--- src/rtl/game_prbs_draw_pkg.sv ---
// Shared types and helpers for the game PRBS draw block.
//  state_e   : draw FSM states
//  TAPS_Wn   : known-good Fibonacci feedback masks for common widths
//  lfsr_next : one Fibonacci shift, result masked to w bits
package game_prbs_draw_pkg;

   typedef enum logic [1:0] {
      IDLE  = 2'd0,
      STEP  = 2'd1,
      CHECK = 2'd2,
      HOLD  = 2'd3
   } state_e;

   localparam int unsigned MAX_W = 32;

   // Feedback masks: bit i set => lfsr[i] joins the XOR
   localparam logic [MAX_W-1:0] TAPS_W4  = 32'h0000_000C;  // x^4+x^3+1
   localparam logic [MAX_W-1:0] TAPS_W6  = 32'h0000_0030;  // x^6+x^5+1
   localparam logic [MAX_W-1:0] TAPS_W8  = 32'h0000_00B8;  // x^8+x^6+x^5+x^4+1
   localparam logic [MAX_W-1:0] TAPS_W16 = 32'h0000_B400;  // x^16+x^14+x^13+x^11+1
   localparam logic [MAX_W-1:0] TAPS_W32 = 32'h8020_0003;  // x^32+x^22+x^2+x+1

   // Shift left by one, feeding the parity of the tapped bits into bit 0
   function automatic logic [MAX_W-1:0] lfsr_next(input logic [MAX_W-1:0] state,
                                                  input logic [MAX_W-1:0] taps,
                                                  input int unsigned      w);
      logic             fb;
      logic [MAX_W-1:0] mask;
      fb   = ^(state & taps);
      mask = (w >= MAX_W) ? '1 : ((MAX_W'(1) << w) - MAX_W'(1));
      return {state[MAX_W-2:0], fb} & mask;
   endfunction

endpackage

--- src/rtl/game_prbs_draw_lfsr_core.sv ---
// Fibonacci LFSR state register with load and step enables.
//  clock, rst_n : clock, async active-low reset (state -> DEFAULT_SEED)
//  load_i       : load seed_i (zero seed replaced by DEFAULT_SEED); wins over step_i
//  seed_i       : seed value
//  step_i       : advance one shift
//  state_o      : current LFSR state, never zero
module game_lfsr_core
   import game_prbs_draw_pkg::*;
#(
   parameter int unsigned    W            = 6,
   parameter logic [W-1:0]   TAPS         = 6'b110000,
   parameter logic [W-1:0]   DEFAULT_SEED = 6'b000001
) (
   input  logic         clock,
   input  logic         rst_n,
   input  logic         load_i,
   input  logic [W-1:0] seed_i,
   input  logic         step_i,
   output logic [W-1:0] state_o
);

   logic [W-1:0] state_q, state_d, stepped;

   // Next shift value; an all-zero result would lock up, so reseed instead
   always_comb begin
      stepped = W'(lfsr_next(MAX_W'(state_q), MAX_W'(TAPS), W));
      if (stepped == '0) stepped = DEFAULT_SEED;
   end

   always_comb begin
      state_d = state_q;
      if (load_i)      state_d = (seed_i == '0) ? DEFAULT_SEED : seed_i;
      else if (step_i) state_d = stepped;
   end

   always_ff @(posedge clock or negedge rst_n) begin
      if (!rst_n) state_q <= DEFAULT_SEED;
      else        state_q <= state_d;
   end

   assign state_o = state_q;

endmodule

--- src/rtl/game_prbs_draw.sv ---
// Draw-handshake random source: each accepted request returns one value in
// [0, limit) by rejection-sampling LFSR candidates, with a bounded number of
// retries and a deterministic folding fallback.
//  clock, rst_n          : clock, async active-low reset
//  new_game, seed        : reload LFSR and abort any draw in flight
//  req_valid/req_ready   : draw request handshake (ready only in IDLE)
//  limit                 : range bound, sampled at request accept (0 = full range)
//  rsp_valid/rsp_ready   : result handshake
//  rsp_data, fallback    : drawn value; fallback marks the folded-candidate path
module game_prbs_draw
   import game_prbs_draw_pkg::*;
#(
   parameter int unsigned  W            = 6,
   parameter logic [W-1:0] TAPS         = 6'b110000,
   parameter logic [W-1:0] DEFAULT_SEED = 6'b000001,
   parameter int unsigned  STEPS        = W,
   parameter int unsigned  MAX_TRIES    = 4
) (
   input  logic         clock,
   input  logic         rst_n,
   input  logic         new_game,
   input  logic [W-1:0] seed,
   input  logic         req_valid,
   output logic         req_ready,
   input  logic [W-1:0] limit,
   output logic         rsp_valid,
   input  logic         rsp_ready,
   output logic [W-1:0] rsp_data,
   output logic         fallback
);

   localparam int unsigned SCW = (STEPS < 2) ? 1 : $clog2(STEPS);
   localparam int unsigned TCW = $clog2(MAX_TRIES + 1);

   state_e         state_q, state_d;
   logic [SCW-1:0] step_cnt_q, step_cnt_d;
   logic [TCW-1:0] try_q, try_d, try_inc;
   logic [W-1:0]   lim_q, lim_d;
   logic           rsp_valid_q, rsp_valid_d;
   logic [W-1:0]   rsp_data_q, rsp_data_d;
   logic           fallback_q, fallback_d;
   logic           step_en, load_en;
   logic [W-1:0]   lfsr_state;
   logic [W-1:0]   lim_m1, fold_mask, masked, fold_val;

   game_lfsr_core #(
      .W            (W),
      .TAPS         (TAPS),
      .DEFAULT_SEED (DEFAULT_SEED)
   ) u_lfsr (
      .clock   (clock),
      .rst_n   (rst_n),
      .load_i  (load_en),
      .seed_i  (seed),
      .step_i  (step_en),
      .state_o (lfsr_state)
   );

   // Fallback fold: smearing the leading one of lim-1 downward gives 2^clog2(lim)-1,
   // so the masked candidate is < 2*lim and one conditional subtract brings it below lim
   always_comb begin
      lim_m1 = lim_q - W'(1);
      fold_mask[W-1] = lim_m1[W-1];
      for (int i = int'(W) - 2; i >= 0; i--) begin
         fold_mask[i] = fold_mask[i+1] | lim_m1[i];
      end
      masked   = lfsr_state & fold_mask;
      fold_val = (masked >= lim_q) ? (masked - lim_q) : masked;
   end

   assign try_inc   = try_q + TCW'(1);
   assign req_ready = (state_q == IDLE) && !new_game;

   // Next-state and register-input logic
   always_comb begin
      state_d     = state_q;
      step_cnt_d  = step_cnt_q;
      try_d       = try_q;
      lim_d       = lim_q;
      rsp_valid_d = rsp_valid_q;
      rsp_data_d  = rsp_data_q;
      fallback_d  = fallback_q;
      step_en     = 1'b0;
      load_en     = 1'b0;

      if (new_game) begin
         load_en     = 1'b1;
         state_d     = IDLE;
         rsp_valid_d = 1'b0;
      end else begin
         unique case (state_q)
            IDLE: begin
               if (req_valid) begin
                  lim_d      = limit;
                  step_cnt_d = '0;
                  try_d      = '0;
                  state_d    = STEP;
               end
            end
            STEP: begin
               step_en    = 1'b1;
               step_cnt_d = step_cnt_q + SCW'(1);
               if (step_cnt_q == SCW'(STEPS - 1)) state_d = CHECK;
            end
            CHECK: begin
               if (lim_q == '0 || lfsr_state < lim_q || lim_q == W'(1)) begin
                  rsp_data_d  = (lim_q == W'(1)) ? '0 : lfsr_state;
                  fallback_d  = 1'b0;
                  rsp_valid_d = 1'b1;
                  state_d     = HOLD;
               end else if (try_inc < TCW'(MAX_TRIES)) begin
                  try_d      = try_inc;
                  step_cnt_d = '0;
                  state_d    = STEP;
               end else begin
                  rsp_data_d  = fold_val;
                  fallback_d  = 1'b1;
                  rsp_valid_d = 1'b1;
                  state_d     = HOLD;
               end
            end
            HOLD: begin
               if (rsp_ready) begin
                  rsp_valid_d = 1'b0;
                  state_d     = IDLE;
               end
            end
            default: state_d = IDLE;
         endcase
      end
   end

   always_ff @(posedge clock or negedge rst_n) begin
      if (!rst_n) begin
         state_q     <= IDLE;
         step_cnt_q  <= '0;
         try_q       <= '0;
         lim_q       <= '0;
         rsp_valid_q <= 1'b0;
         rsp_data_q  <= '0;
         fallback_q  <= 1'b0;
      end else begin
         state_q     <= state_d;
         step_cnt_q  <= step_cnt_d;
         try_q       <= try_d;
         lim_q       <= lim_d;
         rsp_valid_q <= rsp_valid_d;
         rsp_data_q  <= rsp_data_d;
         fallback_q  <= fallback_d;
      end
   end

   assign rsp_valid = rsp_valid_q;
   assign rsp_data  = rsp_data_q;
   assign fallback  = fallback_q;

endmodule

--- config.mk ---
export PLATFORM = asap7
export DESIGN_NAME = game_prbs_draw
export DESIGN_NICKNAME = d
export VERILOG_FILES = /design/src/rtl/game_prbs_draw_pkg.sv /design/src/rtl/game_prbs_draw_lfsr_core.sv /design/src/rtl/game_prbs_draw.sv
export SDC_FILE = /design/constraint.sdc
export NUM_CORES = 1
export LEC_CHECK = 0
export BUFFER_PORTS_ARGS = -buffer_cell BUFx2_ASAP7_75t_R
export CORE_UTILIZATION = 54
export CORNER = TC
export DETAILED_ROUTE_END_ITERATION = 8
export PLACE_DENSITY = 0.79
export SKIP_CTS_REPAIR_TIMING = 1
export SKIP_LAST_GASP = 1
export SLEW_MARGIN = 5
export SYNTH_ARGS = -nofsm -noshare
export SYNTH_HDL_FRONTEND = slang
export SYNTH_SLANG_ARGS = --single-unit
--- constraint.sdc ---
# times in ps, capacitances in fF
create_clock -name clock -period 295 [get_ports clock]
set_input_delay 59 -clock clock [delete_from_list [all_inputs] [get_ports clock]]
set_output_delay 59 -clock clock [all_outputs]
set_load 1 [all_outputs]
--- asap7_excerpts/config.mk ---
# Some lines of asap7/config.mk
# A value set with ?= is a default, which the design's own settings replace.
export DONT_USE_CELLS          = *x1p*_ASAP7* *xp*_ASAP7*
export DONT_USE_CELLS          += SDF* ICG*
export MIN_ROUTING_LAYER       ?= M2
export MIN_CLK_ROUTING_LAYER   ?= M4
export MAX_ROUTING_LAYER       ?= M7
--- asap7_excerpts/tech.lef ---
# Some lines of asap7/lef/asap7_tech_1x_201209.lef
LAYER M2
  TYPE ROUTING ;
  DIRECTION HORIZONTAL ;
  WIDTH 0.018 ;
  PITCH 0.045 0.036 ;
END M2
LAYER M3
  TYPE ROUTING ;
  DIRECTION VERTICAL ;
  PITCH 0.036 ;
  WIDTH 0.018 ;
END M3
LAYER M4
  TYPE ROUTING ;
  DIRECTION HORIZONTAL ;
  PITCH 0.048 ;
  WIDTH 0.024 ;
END M4
LAYER M5
  TYPE ROUTING ;
  DIRECTION VERTICAL ;
  PITCH 0.048 ;
  WIDTH 0.024 ;
END M5
LAYER M6
  TYPE ROUTING ;
  DIRECTION HORIZONTAL ;
  PITCH 0.064 ;
  WIDTH 0.032 ;
END M6
LAYER M7
  TYPE ROUTING ;
  DIRECTION VERTICAL ;
  PITCH 0.064 ;
  WIDTH 0.032 ;
  TYPE ROUTING ;
  DIRECTION VERTICAL ;
END M7
# Some lines of asap7/lef/asap7sc7p5t_28_R_1x_220121a.lef
SITE asap7sc7p5t
  CLASS CORE ;
  SIZE 0.054 BY 0.270 ;
END asap7sc7p5t
--- asap7_excerpts/setRC.tcl ---
# Some lines of asap7/setRC.tcl
# kohm/um and fF/um, for estimates until the routed wires are extracted.
set_layer_rc -layer M2 -resistance 4.62311E-02 -capacitance 1.84542E-01
set_layer_rc -layer M3 -resistance 3.63251E-02 -capacitance 1.53955E-01
set_layer_rc -layer M4 -resistance 2.03083E-02 -capacitance 1.89434E-01
set_layer_rc -layer M5 -resistance 1.93005E-02 -capacitance 1.71593E-01
set_layer_rc -layer M6 -resistance 1.18619E-02 -capacitance 1.76146E-01
set_layer_rc -layer M7 -resistance 1.25311E-02 -capacitance 1.47030E-01
set_wire_rc -signal -resistance 3.23151E-02 -capacitance 1.73323E-01
set_wire_rc -clock -resistance 5.13971E-02 -capacitance 1.44549E-01
--- asap7_excerpts/cells.lib ---
/* An excerpt, not the whole library; the values are those that the flow read. Cells: for some kinds
   of gate, the type with the most instances after synthesis of the first run. Some cells of the
   worst setup path after layout of the first run are included. Some of that path's arcs have their
   delay table, with only the index points near the path's slews and loads. Of an arc's conditions,
   only those that set its delay on the path are kept. All files have the units and conditions of
   the first. Other cells, attributes and tables are omitted. */
/* asap7/lib/NLDM/asap7sc7p5t_AO_RVT_TT_nldm_211120.lib.gz */
library (asap7sc7p5t_AO_RVT_TT_nldm_211120) {
  delay_model : table_lookup;
  capacitive_load_unit (1,ff);
  leakage_power_unit : "1pW";
  time_unit : "1ps";
  voltage_unit : "1V";
  input_threshold_pct_fall : 50;
  input_threshold_pct_rise : 50;
  nom_temperature : 25;
  nom_voltage : 0.7;
  output_threshold_pct_fall : 50;
  output_threshold_pct_rise : 50;
  slew_lower_threshold_pct_fall : 10;
  slew_lower_threshold_pct_rise : 10;
  slew_upper_threshold_pct_fall : 90;
  slew_upper_threshold_pct_rise : 90;
  operating_conditions (PVT_0P7V_25C) {
    process : 1;
    temperature : 25;
    voltage : 0.7;
  }
  lu_table_template (delay_template_7x7_x1) {
    variable_1 : input_net_transition;
    variable_2 : total_output_net_capacitance;
  }
  cell (AO21x1_ASAP7_75t_R) {
    area : 0.08748;
    leakage_power () {
      value : 121.333;
    }
    pin (Y) {
      direction : output;
      function : "(A1 * A2) + (B)";
    }
    pin (A1) {
      direction : input;
      capacitance : 0.556025;
    }
    pin (A2) {
      direction : input;
      capacitance : 0.57002;
    }
    pin (B) {
      direction : input;
      capacitance : 0.570737;
    }
  }
  cell (AO22x2_ASAP7_75t_R) {
    area : 0.1458;
    pin (Y) {
      direction : output;
      function : "(A1 * A2) + (B1 * B2)";
      timing () {
        related_pin : "B2";
        timing_sense : positive_unate;
        timing_type : combinational;
        when : "(!A1 * A2 * B1)";
        cell_fall (delay_template_7x7_x1) {
          index_1 ("5, 10, 20");
          index_2 ("1.44, 2.88, 5.76");
          values ( \
            "25.2693, 28.8049, 34.5834", \
            "26.7334, 30.2603, 36.0663", \
            "29.7953, 33.2919, 39.0842" \
          );
        }
      }
    }
    pin (A1) {
      direction : input;
      capacitance : 0.510194;
    }
    pin (A2) {
      direction : input;
      capacitance : 0.558678;
    }
    pin (B1) {
      direction : input;
      capacitance : 0.546109;
    }
    pin (B2) {
      direction : input;
      capacitance : 0.584891;
    }
  }
}
/* asap7/lib/NLDM/asap7sc7p5t_INVBUF_RVT_TT_nldm_220122.lib.gz */
library (asap7sc7p5t_INVBUF_RVT_TT_nldm_211120) {
  lu_table_template (delay_template_7x7_x1) {
    variable_1 : input_net_transition;
    variable_2 : total_output_net_capacitance;
  }
  cell (BUFx3_ASAP7_75t_R) {
    area : 0.08748;
    pin (Y) {
      direction : output;
      function : "A";
      timing () {
        related_pin : "A";
        timing_sense : positive_unate;
        timing_type : combinational;
        cell_fall (delay_template_7x7_x1) {
          index_1 ("40, 80");
          index_2 ("1.44, 2.88");
          values ( \
            "28.2286, 30.5576", \
            "36.802, 39.3076" \
          );
        }
      }
    }
    pin (A) {
      direction : input;
      capacitance : 0.62959;
    }
  }
  cell (BUFx6f_ASAP7_75t_R) {
    area : 0.1458;
    pin (Y) {
      direction : output;
      function : "A";
      timing () {
        related_pin : "A";
        timing_sense : positive_unate;
        timing_type : combinational;
        cell_fall (delay_template_7x7_x1) {
          index_1 ("20, 40");
          index_2 ("2.88, 5.76, 11.52");
          values ( \
            "21.2604, 23.4789, 27.2467", \
            "27.2737, 29.6023, 33.501" \
          );
        }
      }
    }
    pin (A) {
      direction : input;
      capacitance : 1.20287;
    }
  }
  cell (INVx1_ASAP7_75t_R) {
    area : 0.04374;
    leakage_power () {
      value : 51.1588;
    }
    pin (Y) {
      direction : output;
      function : "!A";
    }
    pin (A) {
      direction : input;
      capacitance : 0.619928;
    }
  }
}
/* asap7/lib/NLDM/asap7sc7p5t_OA_RVT_TT_nldm_211120.lib.gz */
library (asap7sc7p5t_OA_RVT_TT_nldm_211120) {
  lu_table_template (delay_template_7x7_x1) {
    variable_1 : input_net_transition;
    variable_2 : total_output_net_capacitance;
  }
  cell (OA21x2_ASAP7_75t_R) {
    area : 0.10206;
    leakage_power () {
      value : 177.822;
    }
    pin (Y) {
      direction : output;
      function : "(A1 * B) + (A2 * B)";
    }
    pin (A1) {
      direction : input;
      capacitance : 0.554684;
    }
    pin (A2) {
      direction : input;
      capacitance : 0.584891;
    }
    pin (B) {
      direction : input;
      capacitance : 0.572654;
    }
  }
  cell (OAI21x1_ASAP7_75t_R) {
    area : 0.11664;
    pin (Y) {
      direction : output;
      function : "(!A1 * !A2) + (!B)";
      timing () {
        related_pin : "A2";
        timing_sense : negative_unate;
        timing_type : combinational;
        cell_rise (delay_template_7x7_x1) {
          index_1 ("20, 40");
          index_2 ("1.44, 2.88, 5.76, 11.52");
          values ( \
            "17.2087, 22.8561, 34.0502, 56.3046", \
            "21.4119, 27.9083, 39.3948, 61.8334" \
          );
        }
      }
    }
    pin (A1) {
      direction : input;
      capacitance : 1.1124;
    }
    pin (A2) {
      direction : input;
      capacitance : 0.952497;
    }
    pin (B) {
      direction : input;
      capacitance : 1.25069;
    }
  }
}
/* asap7/lib/NLDM/asap7sc7p5t_SEQ_RVT_TT_nldm_220123.lib */
library (asap7sc7p5t_SEQ_RVT_TT_nldm_220123) {
  lu_table_template (delay_template_7x7) {
    variable_1 : input_net_transition;
    variable_2 : total_output_net_capacitance;
  }
  cell (DFFASRHQNx1_ASAP7_75t_R) {
    area : 0.37908;
    leakage_power () {
      value : 288.555;
    }
    pin (QN) {
      direction : output;
      function : "IQN";
      timing () {
        related_pin : "CLK";
        timing_sense : non_unate;
        timing_type : rising_edge;
        cell_fall (delay_template_7x7) {
          index_1 ("20, 40, 80");
          index_2 ("2.88, 5.76, 11.52");
          values ( \
            "72.3062, 85.7377, 107.359", \
            "77.9739, 91.4094, 113.046", \
            "86.1947, 99.6339, 121.274" \
          );
        }
      }
    }
    pin (CLK) {
      direction : input;
      capacitance : 0.462899;
    }
    pin (D) {
      direction : input;
      capacitance : 0.561679;
    }
    pin (RESETN) {
      direction : input;
      capacitance : 0.73979;
    }
    pin (SETN) {
      direction : input;
      capacitance : 1.07945;
    }
    ff (IQN,IQNN) {
      clear : "!SETN";
      clocked_on : "CLK";
      next_state : "!D";
      preset : "!RESETN";
    }
  }
}
/* asap7/lib/NLDM/asap7sc7p5t_SIMPLE_RVT_TT_nldm_211120.lib.gz */
library (asap7sc7p5t_SIMPLE_RVT_TT_nldm_211120) {
  lu_table_template (delay_template_7x7_x1) {
    variable_1 : input_net_transition;
    variable_2 : total_output_net_capacitance;
  }
  cell (NAND2x1_ASAP7_75t_R) {
    area : 0.08748;
    pin (Y) {
      direction : output;
      function : "(!A) + (!B)";
      timing () {
        related_pin : "A";
        timing_sense : negative_unate;
        timing_type : combinational;
        cell_fall (delay_template_7x7_x1) {
          index_1 ("40, 80");
          index_2 ("1.44, 2.88, 5.76");
          values ( \
            "16.3091, 21.5071, 30.6774", \
            "20.5129, 27.1652, 38.1793" \
          );
        }
      }
    }
    pin (A) {
      direction : input;
      capacitance : 0.990183;
    }
    pin (B) {
      direction : input;
      capacitance : 0.990331;
    }
  }
}
==> Cells and area after synthesis of the first run, for the excerpt's cell types <==
{ "synth_cell_usage": {"columns": ["cell_type", "count", "area_um2"], "rows": [
  ["INVx1", 30, 1.312],
  ["AO21x1", 29, 2.537],
  ["DFFASRHQNx1", 28, 10.614],
  ["OA21x2", 21, 2.143],
  ["NAND2x1", 10, 0.875],
  ["OAI21x1", 8, 0.933],
  ["BUFx6f", 2, 0.292],
  ["BUFx3", 2, 0.175],
  ["types not in the excerpt (26)", 126, 13.516],
  ["total", 256, 32.397]
]} }

==> Cell delays on the worst setup path of the routed design of the first run <==
Extracted parasitics: loads include the wires, and delays are computed at the effective capacitance, not at the whole load.
{ "layout_launch": {"kind": "reg2reg", "launch_clock_arrival_ps": 52.2} }
{ "layout_arcs": {"columns": ["cell_type", "pins", "edge_in_out", "wire_delay_in_ps", "in_slew_ps", "load_fF", "cell_delay_ps"], "rows": [
  ["DFFASRHQNx1", "CLK -> QN", "rise -> fall", 0.0, 48.1, 4.18, 85.6],
  ["BUFx3", "A -> Y", "fall -> fall", 0.3, 48.4, 2.57, 31.8],
  ["AO22x2", "B2 -> Y", "fall -> fall", 0.2, 12.0, 0.71, 25.6],
  ["AO222x2", "B2 -> Y", "fall -> fall", 0.1, 9.5, 3.22, 48.6],
  ["OAI21x1", "A2 -> Y", "fall -> rise", 0.5, 22.6, 4.27, 28.7],
  ["NAND2x1", "A -> Y", "rise -> fall", 0.8, 45.9, 3.46, 24.1],
  ["BUFx6f", "A -> Y", "fall -> fall", 0.4, 31.9, 4.87, 26.2],
  ["AOI211x1", "C -> Y", "fall -> rise", 0.5, 11.4, 0.60, 13.1],
  ["AO221x2", "B2 -> Y", "rise -> rise", 0.0, 18.3, 0.71, 28.8]
]} }
{ "layout_capture": {"arrival_time_ps": 367.5, "t_required_ps": 337.1, "setup_slack_ps": -30.4} }

==> results of run 1 <==
## cell usage after synthesis, types with 3 or more instances
master,number,area (um2)
AND5x1,3,0.350
DFFASRHQNx1,28,10.6
INVx1,30,1.31
AOI21x1,4,0.467
NOR2x1,17,1.49
AND3x1,13,1.14
OA21x2,21,2.14
OA211x2,16,1.87
AND2x2,13,1.14
AO21x1,29,2.54
BUFx2,11,0.802
AND4x1,5,0.510
OAI21x1,8,0.933
AO221x2,3,0.481
AOI211x1,6,1.05
OR4x1,5,0.510
XNOR2x2,4,0.642
NAND2x1,10,0.875
OR3x1,7,0.612
AO22x1,3,0.394
## worst register-to-register path, stage by stage (launching register included)
cell	delay, ps
DFFASRHQNx1	86
BUFx3	32
AO22x2	26
AO222x2	49
OAI21x1	29
NAND2x1	25
BUFx6f	27
AOI211x1	14
AO221x2	29
## power groups by stage
stage | combinational [mW] | sequential (mW) | clock (mW)
after floorplan | 0.146 | 0.122 | 0
after detailed placement | 0.215 | 0.122 | 0
after global routing | 0.235 | 0.121 | 0.0503
final | 0.225 | 0.119 | 0.0476
after CTS | 0.216 | 0.119 | 0.0484
after global placement | 0.213 | 0.122 | 0
## area by class of cell
class	instances	area, um2	share of cell area [%]
clock inverters	1	0.0729	0.173
inverters	31	1.41	3.36
repair buffers	88	7.68	18.3
well taps	56	1.63	3.88
tie cells	28	1.22	2.91
clock buffers	3	0.219	0.520
multi-input cells	181	19.2	45.7
flip-flops and latches	28	10.6	25.2
## registers in the layout (all words and copies together) (netlist names)
name            flops
try_q               3
rsp_data            6
fallback            1
lim_q               6
u_lfsr.state_o      6
state_q             2
rsp_valid           1
step_cnt_q          3
## per-layer routing
| metal | wire (um) | part of all wire (%) |
|---|---|---|
| M7 | 0 | 0 |
| M6 | 0 | 0 |
| M5 | 22 | 3.3 |
| M4 | 62 | 9.3 |
| M3 | 352 | 53 |
| M2 | 230 | 34 |
## per-stage QoR
step | setup TNS [ps] | std cells
global route | -425 | 416
global placement | -143 | 406
finish | -324 | 416
CTS | -260 | 410
detailed placement | -190 | 406
floorplan | -243 | 283
## final timing paths
kind	start	endpoint	slack (ps)	depth (start not counted)
min in group asynchronous	rst_n	step_cnt_q[0]$_DFFE_PN0P_	16	1
hold / removal	seed[2]	u_lfsr.state_o[2]$_DFFE_PN0P_	15	2
hold reg to reg	rsp_data[5]$_DFFE_PN0P_	rsp_data[5]$_DFFE_PN0P_	55	1
setup / recovery	lim_q[3]$_DFFE_PN0P_	rsp_data[2]$_DFFE_PN0P_	-30	8
setup reg to reg	lim_q[3]$_DFFE_PN0P_	rsp_data[2]$_DFFE_PN0P_	-30	8
max in group asynchronous	rst_n	u_lfsr.state_o[0]$_DFFE_PN1P_	218	1
## cell families (layout without fill, tap and decap cells)
group / after synthesis / after routing / synth area share (%)
buffers and inverters: 46 / 123 / 8.15
AO/OA/AOI/OAI: 95 / 95 / 32.8
other: 1 / 28 / 0.135
XOR/XNOR: 6 / 6 / 2.97
AND/OR/NAND/NOR: 80 / 80 / 23.2
flip-flops: 28 / 28 / 32.8
==> flow_metrics.tcl, run 1 <==
set metrics [dict create \
    outcome "finished, violations left" \
    failed_checks "setup timing" \
    hold-worst-slack_ps 15.1 \
    grt_max_degree 29 \
    worst_slew_pin_slew_ps 124 \
    rows 28 \
    layout_commonest_cell "BUFx3" \
    p_leak_nw 34.3 \
    setup_violations 15 \
    io_buffers 25 \
    slew-limit-headroom_pct 61.3 \
    required_ps 337 \
    nFillCells 322 \
    nNetsFinal 378 \
    crit_path_end_kind "register" \
    syn_area_per_cell_um2 0.127 \
    cts.sinks 28 \
    use_m4_pct 1.48 \
    drcViolationCount 0 \
    grt_use_m2_pct 18.7 \
    pwr-share-seq_pct 30.4 \
    dp_hpwl_um 539 \
    cpLargestDelayFamily "compound AO/OA/AOI/OAI gates" \
    period_share_pct 110 \
    syn_inst 256 \
    maxCapViolCount 0 \
    ys.flop_type "DFFASRHQNx1" \
    cp.arrival_ps 367 \
    internal-power_mw 0.239 \
    vdd_drop_max_mv 2.74 \
    ctsRootBufferMaster "BUFx2" \
    top_level_ports 26 \
    insertion_delay_ps 54 \
    worst_setup_path_start_kind "register" \
    ys_ff_latch 28 \
    finalPower_mw 0.392 \
    core_um2 58.0 \
    critical_path.max_fanout 6 \
    clk_path_buf_depth 2 \
    fp.dieH_um 9.75 \
    path_clk_slew_ps 52 \
    htree_levels 1 \
    hold_path.class "in2reg" \
    min_period_ps 325 \
    post_dp_cell_area_um2 41.0 \
    fin_area_um2 42.1 \
    combPwrFrac_pct 57.4 \
    wire_per_inst_um 1.61 \
    antenna_cells 0 \
    timing.fmax_mhz 3070 \
    finalHoldViolations 0 \
    p_sw_mw 0.153 \
    vias_per_cell 6.55 \
    wirelength_um 668 \
    post-place-ws_ps -21.7 \
    gp_congestion 0.562 \
    busiest_layer "M3" \
    first_iter_violations 26 \
    synthArstFlopShare_pct 100 \
    die_w_um 9.75 \
    crit_type "reg2reg" \
    cp.buffers_inverters 2 \
    fin_util_pct 72.6 \
    yosysWarnings 1 \
    cp_cell_sequence "BUFx3, AO22x2, AO222x2, OAI21x1, NAND2x1, BUFx6f, AOI211x1, AO221x2" \
    power_density_nw_per_um2 9320 \
    overflow 0 \
    area_growth_pct 29.8 \
    vias 2726 \
    p_sw_share_pct 39.1 \
    grt_pass1_wl_um 1090 \
    maxSlewViolCount 0 \
    p_clk_share_pct 12.1 \
    drtAntennaViolNets 0 \
    yosysUniqueCellTypes 34 \
    critPathMaxStageDelay_ps 86 \
    yosysSeqAreaShare_pct 32.8 \
    start_util_pct 55.9 \
    die_area_um2 95.0 \
    crit_slowest_cell "DFFASRHQNx1" \
    synth_area_um2 32.4 \
    finalWorstSetupSlack_ps -30.4 \
    worst_clock_skew_ps 6.63 \
    cts_tree "done" \
    use_m3_pct 18.7 \
    rsz0062_at_grt "true" \
    drt_pass1_iterations 4 \
    track_usage_pct 8.57 \
    cts_made_buffers 3 \
    drive_above_1_share_pct 45.3 \
    grt_pass1_vias 2492 \
    final_cell_mix "BUFx3 (57), AO21x1 (29), BUFx2 (28), DFFASRHQNx1 (28), TIEHIx1 (28)" \
]
Note: power is estimated with default switching activity, not from simulation.
==> run 2, diff against run 1 <==
--- a/config.mk
+++ b/config.mk
@@ -16,3 +16,4 @@
 export SYNTH_ARGS = -nofsm -noshare
 export SYNTH_HDL_FRONTEND = slang
 export SYNTH_SLANG_ARGS = --single-unit
+export TNS_END_PERCENT = 1
==> run 2 against run 1 <==
The run still ends with setup timing unresolved. Register-to-register slack improved by 3 ps. Final cell count is 0.24% lower. Design area fell by 1.2%. Flip-flop and latch count unchanged. Core utilization shrank 0.86 points. Sequential power is essentially flat. Critical path depth unchanged. Die area stayed put. Combinational power decreased by 5%. Worst hold slack got worse by 0.76 ps. Critical path type unchanged. Largest power group unchanged.
==> flow_metrics.tcl, run 2 (synthesis gave the netlist of run 1 again) <==
set metrics [dict create \
    outcome "finished, violations left" \
    failed_checks "setup timing" \
    core_um2 58.0 \
    cp.buffers_inverters 1 \
    first_iter_violations 72 \
    insertion_delay_ps 54 \
    finalWorstSetupSlack_ps -27.5 \
    finalHoldViolations 0 \
    htree_levels 1 \
    fp.dieH_um 9.75 \
    vias 2738 \
    top_level_ports 26 \
    use_m3_pct 19.0 \
    setup_violations 16 \
    maxSlewViolCount 0 \
    drt_pass1_iterations 4 \
    drtAntennaViolNets 0 \
    io_buffers 25 \
    rr_worst_depth 8 \
    start_util_pct 55.9 \
    cts_tree "done" \
    crit_type "reg2reg" \
    period_share_pct 109 \
    cts.sinks 28 \
    worst_setup_path_start_kind "register" \
    grt_pass1_vias 2568 \
    path_clk_slew_ps 50 \
    ctsRootBufferMaster "BUFx2" \
    clk_path_buf_depth 2 \
    finalPower_mw 0.382 \
    vdd_drop_max_mv 2.42 \
    hold-worst-slack_ps 14.3 \
    area_growth_pct 28.3 \
    track_usage_pct 8.65 \
    dp_hpwl_um 549 \
    cts_made_buffers 3 \
    nNetsFinal 377 \
    die_w_um 9.75 \
    fin_util_pct 71.7 \
    p_leak_nw 33.3 \
    worst_clock_skew_ps 5.57 \
    vias_per_cell 6.60 \
    hold_path.class "in2async" \
    critPathMaxStageDelay_ps 82 \
    fin_tns_setup_ps -336 \
    grt_use_m2_pct 18.6 \
    cp.arrival_ps 362 \
    use_m4_pct 1.31 \
    r2r_slack_ps -28 \
    grt_max_degree 29 \
    die_area_um2 95.0 \
    crit_slowest_cell "DFFASRHQNx1" \
    wire_per_inst_um 1.59 \
    timing.fmax_mhz 3100 \
    grt_pass1_wl_um 1100 \
    antenna_cells 0 \
    power_density_nw_per_um2 9190 \
    min_period_ps 323 \
    drive_above_1_share_pct 44.0 \
    overflow 0 \
    drcViolationCount 0 \
    gp_congestion 0.558 \
    cp_cell_sequence "BUFx3, AND5x1, AO21x1, AOI21x1, OA211x2, OA211x2, NOR2x1, AO221x1" \
    critical_path.max_fanout 6 \
    slew-limit-headroom_pct 61.5 \
    layout_commonest_cell "BUFx3" \
    crit_top_cell "OA211x2" \
    maxCapViolCount 0 \
    worst_slew_pin_slew_ps 123 \
    required_ps 335 \
    rsz0062_at_grt "true" \
    reg2reg_from "lim_q[3]$_DFFE_PN0P_" \
    busiest_layer "M3" \
    final_cell_mix "BUFx3 (61), INVx1 (29), AO21x1 (29)" \
    cpLargestDelayFamily "compound AO/OA/AOI/OAI gates" \
    r2r-end "try_q[1]$_DFFE_PN0P_" \
    crit_path_start "lim_q[3]$_DFFE_PN0P_" \
    rows 28 \
    crit_path_end_kind "register" \
    wirelength_um 659 \
]
## run 2: area by class of cell
cell class	instances	area [um2]
clock buffers	3	0.219
clock inverters	1	0.0729
fillers	318	16.4
inverters	31	1.39
multi-input cells	181	19.1
flip-flops and latches	28	10.6
well taps	56	1.63
tie cells	28	1.22
repair buffers	87	7.30
## run 2: per-layer routing
metal	part of all wire, %	wire length [um]	vias to the layer above
M6	0	0	0
M5	2.9	19	0
M4	7.7	51	23
M1	-	-	1091
M7	0	0	-
M3	53	349	137
M2	36	238	1487
## run 2: how the worst max path moves through the flow
stage                                         end  depth (start not counted)
final                        try_q[1]$_DFFE_PN0P_                          8
after global routing      rsp_data[2]$_DFFE_PN0P_                          8
after CTS                    try_q[1]$_DFFE_PN0P_                          8
after detailed placement     try_q[1]$_DFFE_PN0P_                          8
after global placement       try_q[1]$_DFFE_PN0P_                          8
after floorplan           rsp_data[3]$_DFFE_PN0P_                          8
## run 2: power breakdown
part | switching, mW | total, mW | internal (mW)
registers | 0.0160 | 0.120 | 0.104
clock network | 0.0354 | 0.0475 | 0.0121
logic | 0.0987 | 0.214 | 0.116
## run 2: per-stage QoR
stage          setup slack (ps)  std cells  instance area (um2)
5_1_grt                   -35.0        415                 41.6
6_report                  -27.5        415                 41.6
3_3_place_gp              -16.9        409                 41.1
2_1_floorplan             -39.0        283                 33.6
4_1_cts                   -28.3        413                 41.4
3_5_place_dp              -23.0        409                 41.1
## run 2: worst reg2reg max path: cells and delay by family, from the launching register on
kind	cells	stage delay, ps
compound gates	5	142
flops	1	82
simple gates	2	56
buf+inv	1	29
==> run 3, diff against run 2 <==
==> constraint.sdc (replaced) <==
# times in ps, capacitances in fF
create_clock -name clock -period 280 [get_ports clock]
set_input_delay 56 -clock clock [delete_from_list [all_inputs] [get_ports clock]]
set_output_delay 56 -clock clock [all_outputs]
set_load 1 [all_outputs]
==> run 3 against run 2 <==
The flow still finishes with violations (setup timing). Setup slack worse by 23 ps. Clock-buffer cell count did not move. Clock power is 6.1% higher. Via count up 2.8%. Critical path depth did not move. Flip-flop and latch count did not move. Global-route usage increased by 0.37 points. Non-clock buffer count increased by 4. Sequential share of layout area decreased by 0.27 points. Die area is the same. Sequential power increased by 4%. Register-to-register slack worse by 23 ps. Highest routed layer unchanged.
==> flow_metrics.tcl, run 3 (synthesis gave the netlist of run 1 again) <==
set metrics [dict create \
    outcome "finished, violations left" \
    failed_checks "setup timing" \
    routed-wl-m3_um 372 \
    nNetsFinal 381 \
    maxSlewViolCount 0 \
    worst_clock_skew_ps 5.79 \
    final_cell_mix "BUFx3 (62), INVx1 (29), AO21x1 (29), BUFx2 (29)" \
    vdd_drop_max_mv 2.78 \
    rsz0062_at_grt "true" \
    area_growth_pct 29.7 \
    cts_made_buffers 3 \
    critical_path.max_fanout 6 \
    crit_slowest_cell "DFFASRHQNx1" \
    drcViolationCount 0 \
    overflow 0 \
    hold_path.class "in2async" \
    layout_commonest_cell "BUFx3" \
    setup_violations 16 \
    worst_setup_path_start_kind "register" \
    insertion_delay_ps 54 \
    cp.arrival_ps 373 \
    vias 2815 \
    antenna_cells 0 \
    m2Wirelength_um 247 \
    grt_max_degree 17 \
    top_level_ports 26 \
    power_density_nw_per_um2 9690 \
    start_util_pct 55.9 \
    core_um2 58.0 \
    gp_congestion 0.567 \
    cts_tree "done" \
    io_buffers 25 \
    p_leak_nw 34.1 \
    path_clk_slew_ps 51 \
    dr_wl_m4_um 54 \
    post_dp_cell_area_um2 41.4 \
    first_iter_violations 60 \
    grt_pass1_vias 2659 \
    drt_pass1_iterations 4 \
    vias_per_cell 6.72 \
    rows 28 \
    die_area_um2 95.0 \
    clk_path_buf_depth 2 \
    required_ps 323 \
    crit_type "reg2reg" \
    critPathMaxStageDelay_ps 85 \
    fin_tns_setup_ps -611 \
    cp_cell_sequence "BUFx3, AO22x1, AO222x2, OAI21x1, NAND2x1, BUFx6f, AOI211x1, AO221x2" \
    cts.sinks 28 \
    track_usage_pct 9.02 \
    htree_levels 1 \
    worst_slew_pin_slew_ps 69.2 \
    fin_area_um2 42.0 \
    wirelength_um 698 \
    drtAntennaViolNets 0 \
    wire_per_inst_um 1.67 \
    fp.dieH_um 9.75 \
    finalPower_mw 0.407 \
    drive_above_1_share_pct 44.6 \
    ctsRootBufferMaster "BUFx2" \
    timing.fmax_mhz 3020 \
    period_share_pct 118 \
    finalWorstSetupSlack_ps -50.6 \
    min_period_ps 331 \
    maxCapViolCount 0 \
    die_w_um 9.75 \
    dp_hpwl_um 578 \
    slew-limit-headroom_pct 78.4 \
    crit_path_end_kind "register" \
    grt_pass1_wl_um 1140 \
    finalHoldViolations 0 \
]
-- run 3: changes by cell type in the layout (fill, tap and decap cells not counted), sizes merged --
cell / change
BUF: +4
-- run 3: path summary, 6_finish.rpt --
check / endpoint / slack (ps) / cells past startpoint / start
setup reg to reg: rsp_data[2]$_DFFE_PN0P_ / -51 / 8 / lim_q[3]$_DFFE_PN0P_
hold reg to reg: rsp_data[5]$_DFFE_PN0P_ / 55 / 1 / rsp_data[5]$_DFFE_PN0P_
setup / recovery: rsp_data[2]$_DFFE_PN0P_ / -51 / 8 / lim_q[3]$_DFFE_PN0P_
min in group clock: u_lfsr.state_o[1]$_DFFE_PN0P_ / 13 / 2 / seed[1]
max in group asynchronous: rsp_data[2]$_DFFE_PN0P_ / 197 / 3 / rst_n
hold / removal: state_q[0]$_DFFE_PN0P_ / 11 / 2 / rst_n
-- run 3: final cells by class --
type,count,area [um2]
clock buffers,3,0.219
clock inverters,1,0.0729
fillers,322,16.0
inverters,31,1.39
multi-input cells,181,19.1
flip-flops and latches,28,10.6
well taps,56,1.63
tie cells,28,1.22
repair buffers,91,7.76
-- run 3: metrics by stage --
| step | instances | worst slack, ps | hold slack, ps | util [%] |
|---|---|---|---|---|
| global placement | 411 | -34.4 | 56.6 | 71.4 |
| detailed placement | 411 | -39.7 | 57.2 | 71.4 |
| floorplan | 283 | -54.0 | 29.3 | - |
| global route | 419 | -54.4 | 9.24 | 72.5 |
| finish | 419 | -50.6 | 11.3 | 72.5 |
| CTS | 415 | -45.6 | -3.95 | 71.9 |
-- run 3: per-layer routing --
layer	vias up	global-route usage, %	part of all wire (%)
M7	-	0	0
M6	0	0	0
M5	0	2.81	3.4
M4	27	1.43	7.7
M3	158	20.4	53
M2	1531	18.7	35
M1	1099	-	-
-- run 3: worst max-delay path, delay by kind of cell, from the launching register on --
kind | cells | cell delay, ps
AO/OA/AOI/OAI | 5 | 149
buffers and inverters | 2 | 57
flip-flops | 1 | 85
AND/OR/NAND/NOR | 1 | 26
-- run 3: where the power goes --
part           switching [mW]  total (mW)  internal, mW
Sequential             0.0159       0.125         0.110
Clock                  0.0376      0.0504        0.0128
Combinational           0.107       0.231         0.125
Total                   0.160       0.407         0.247
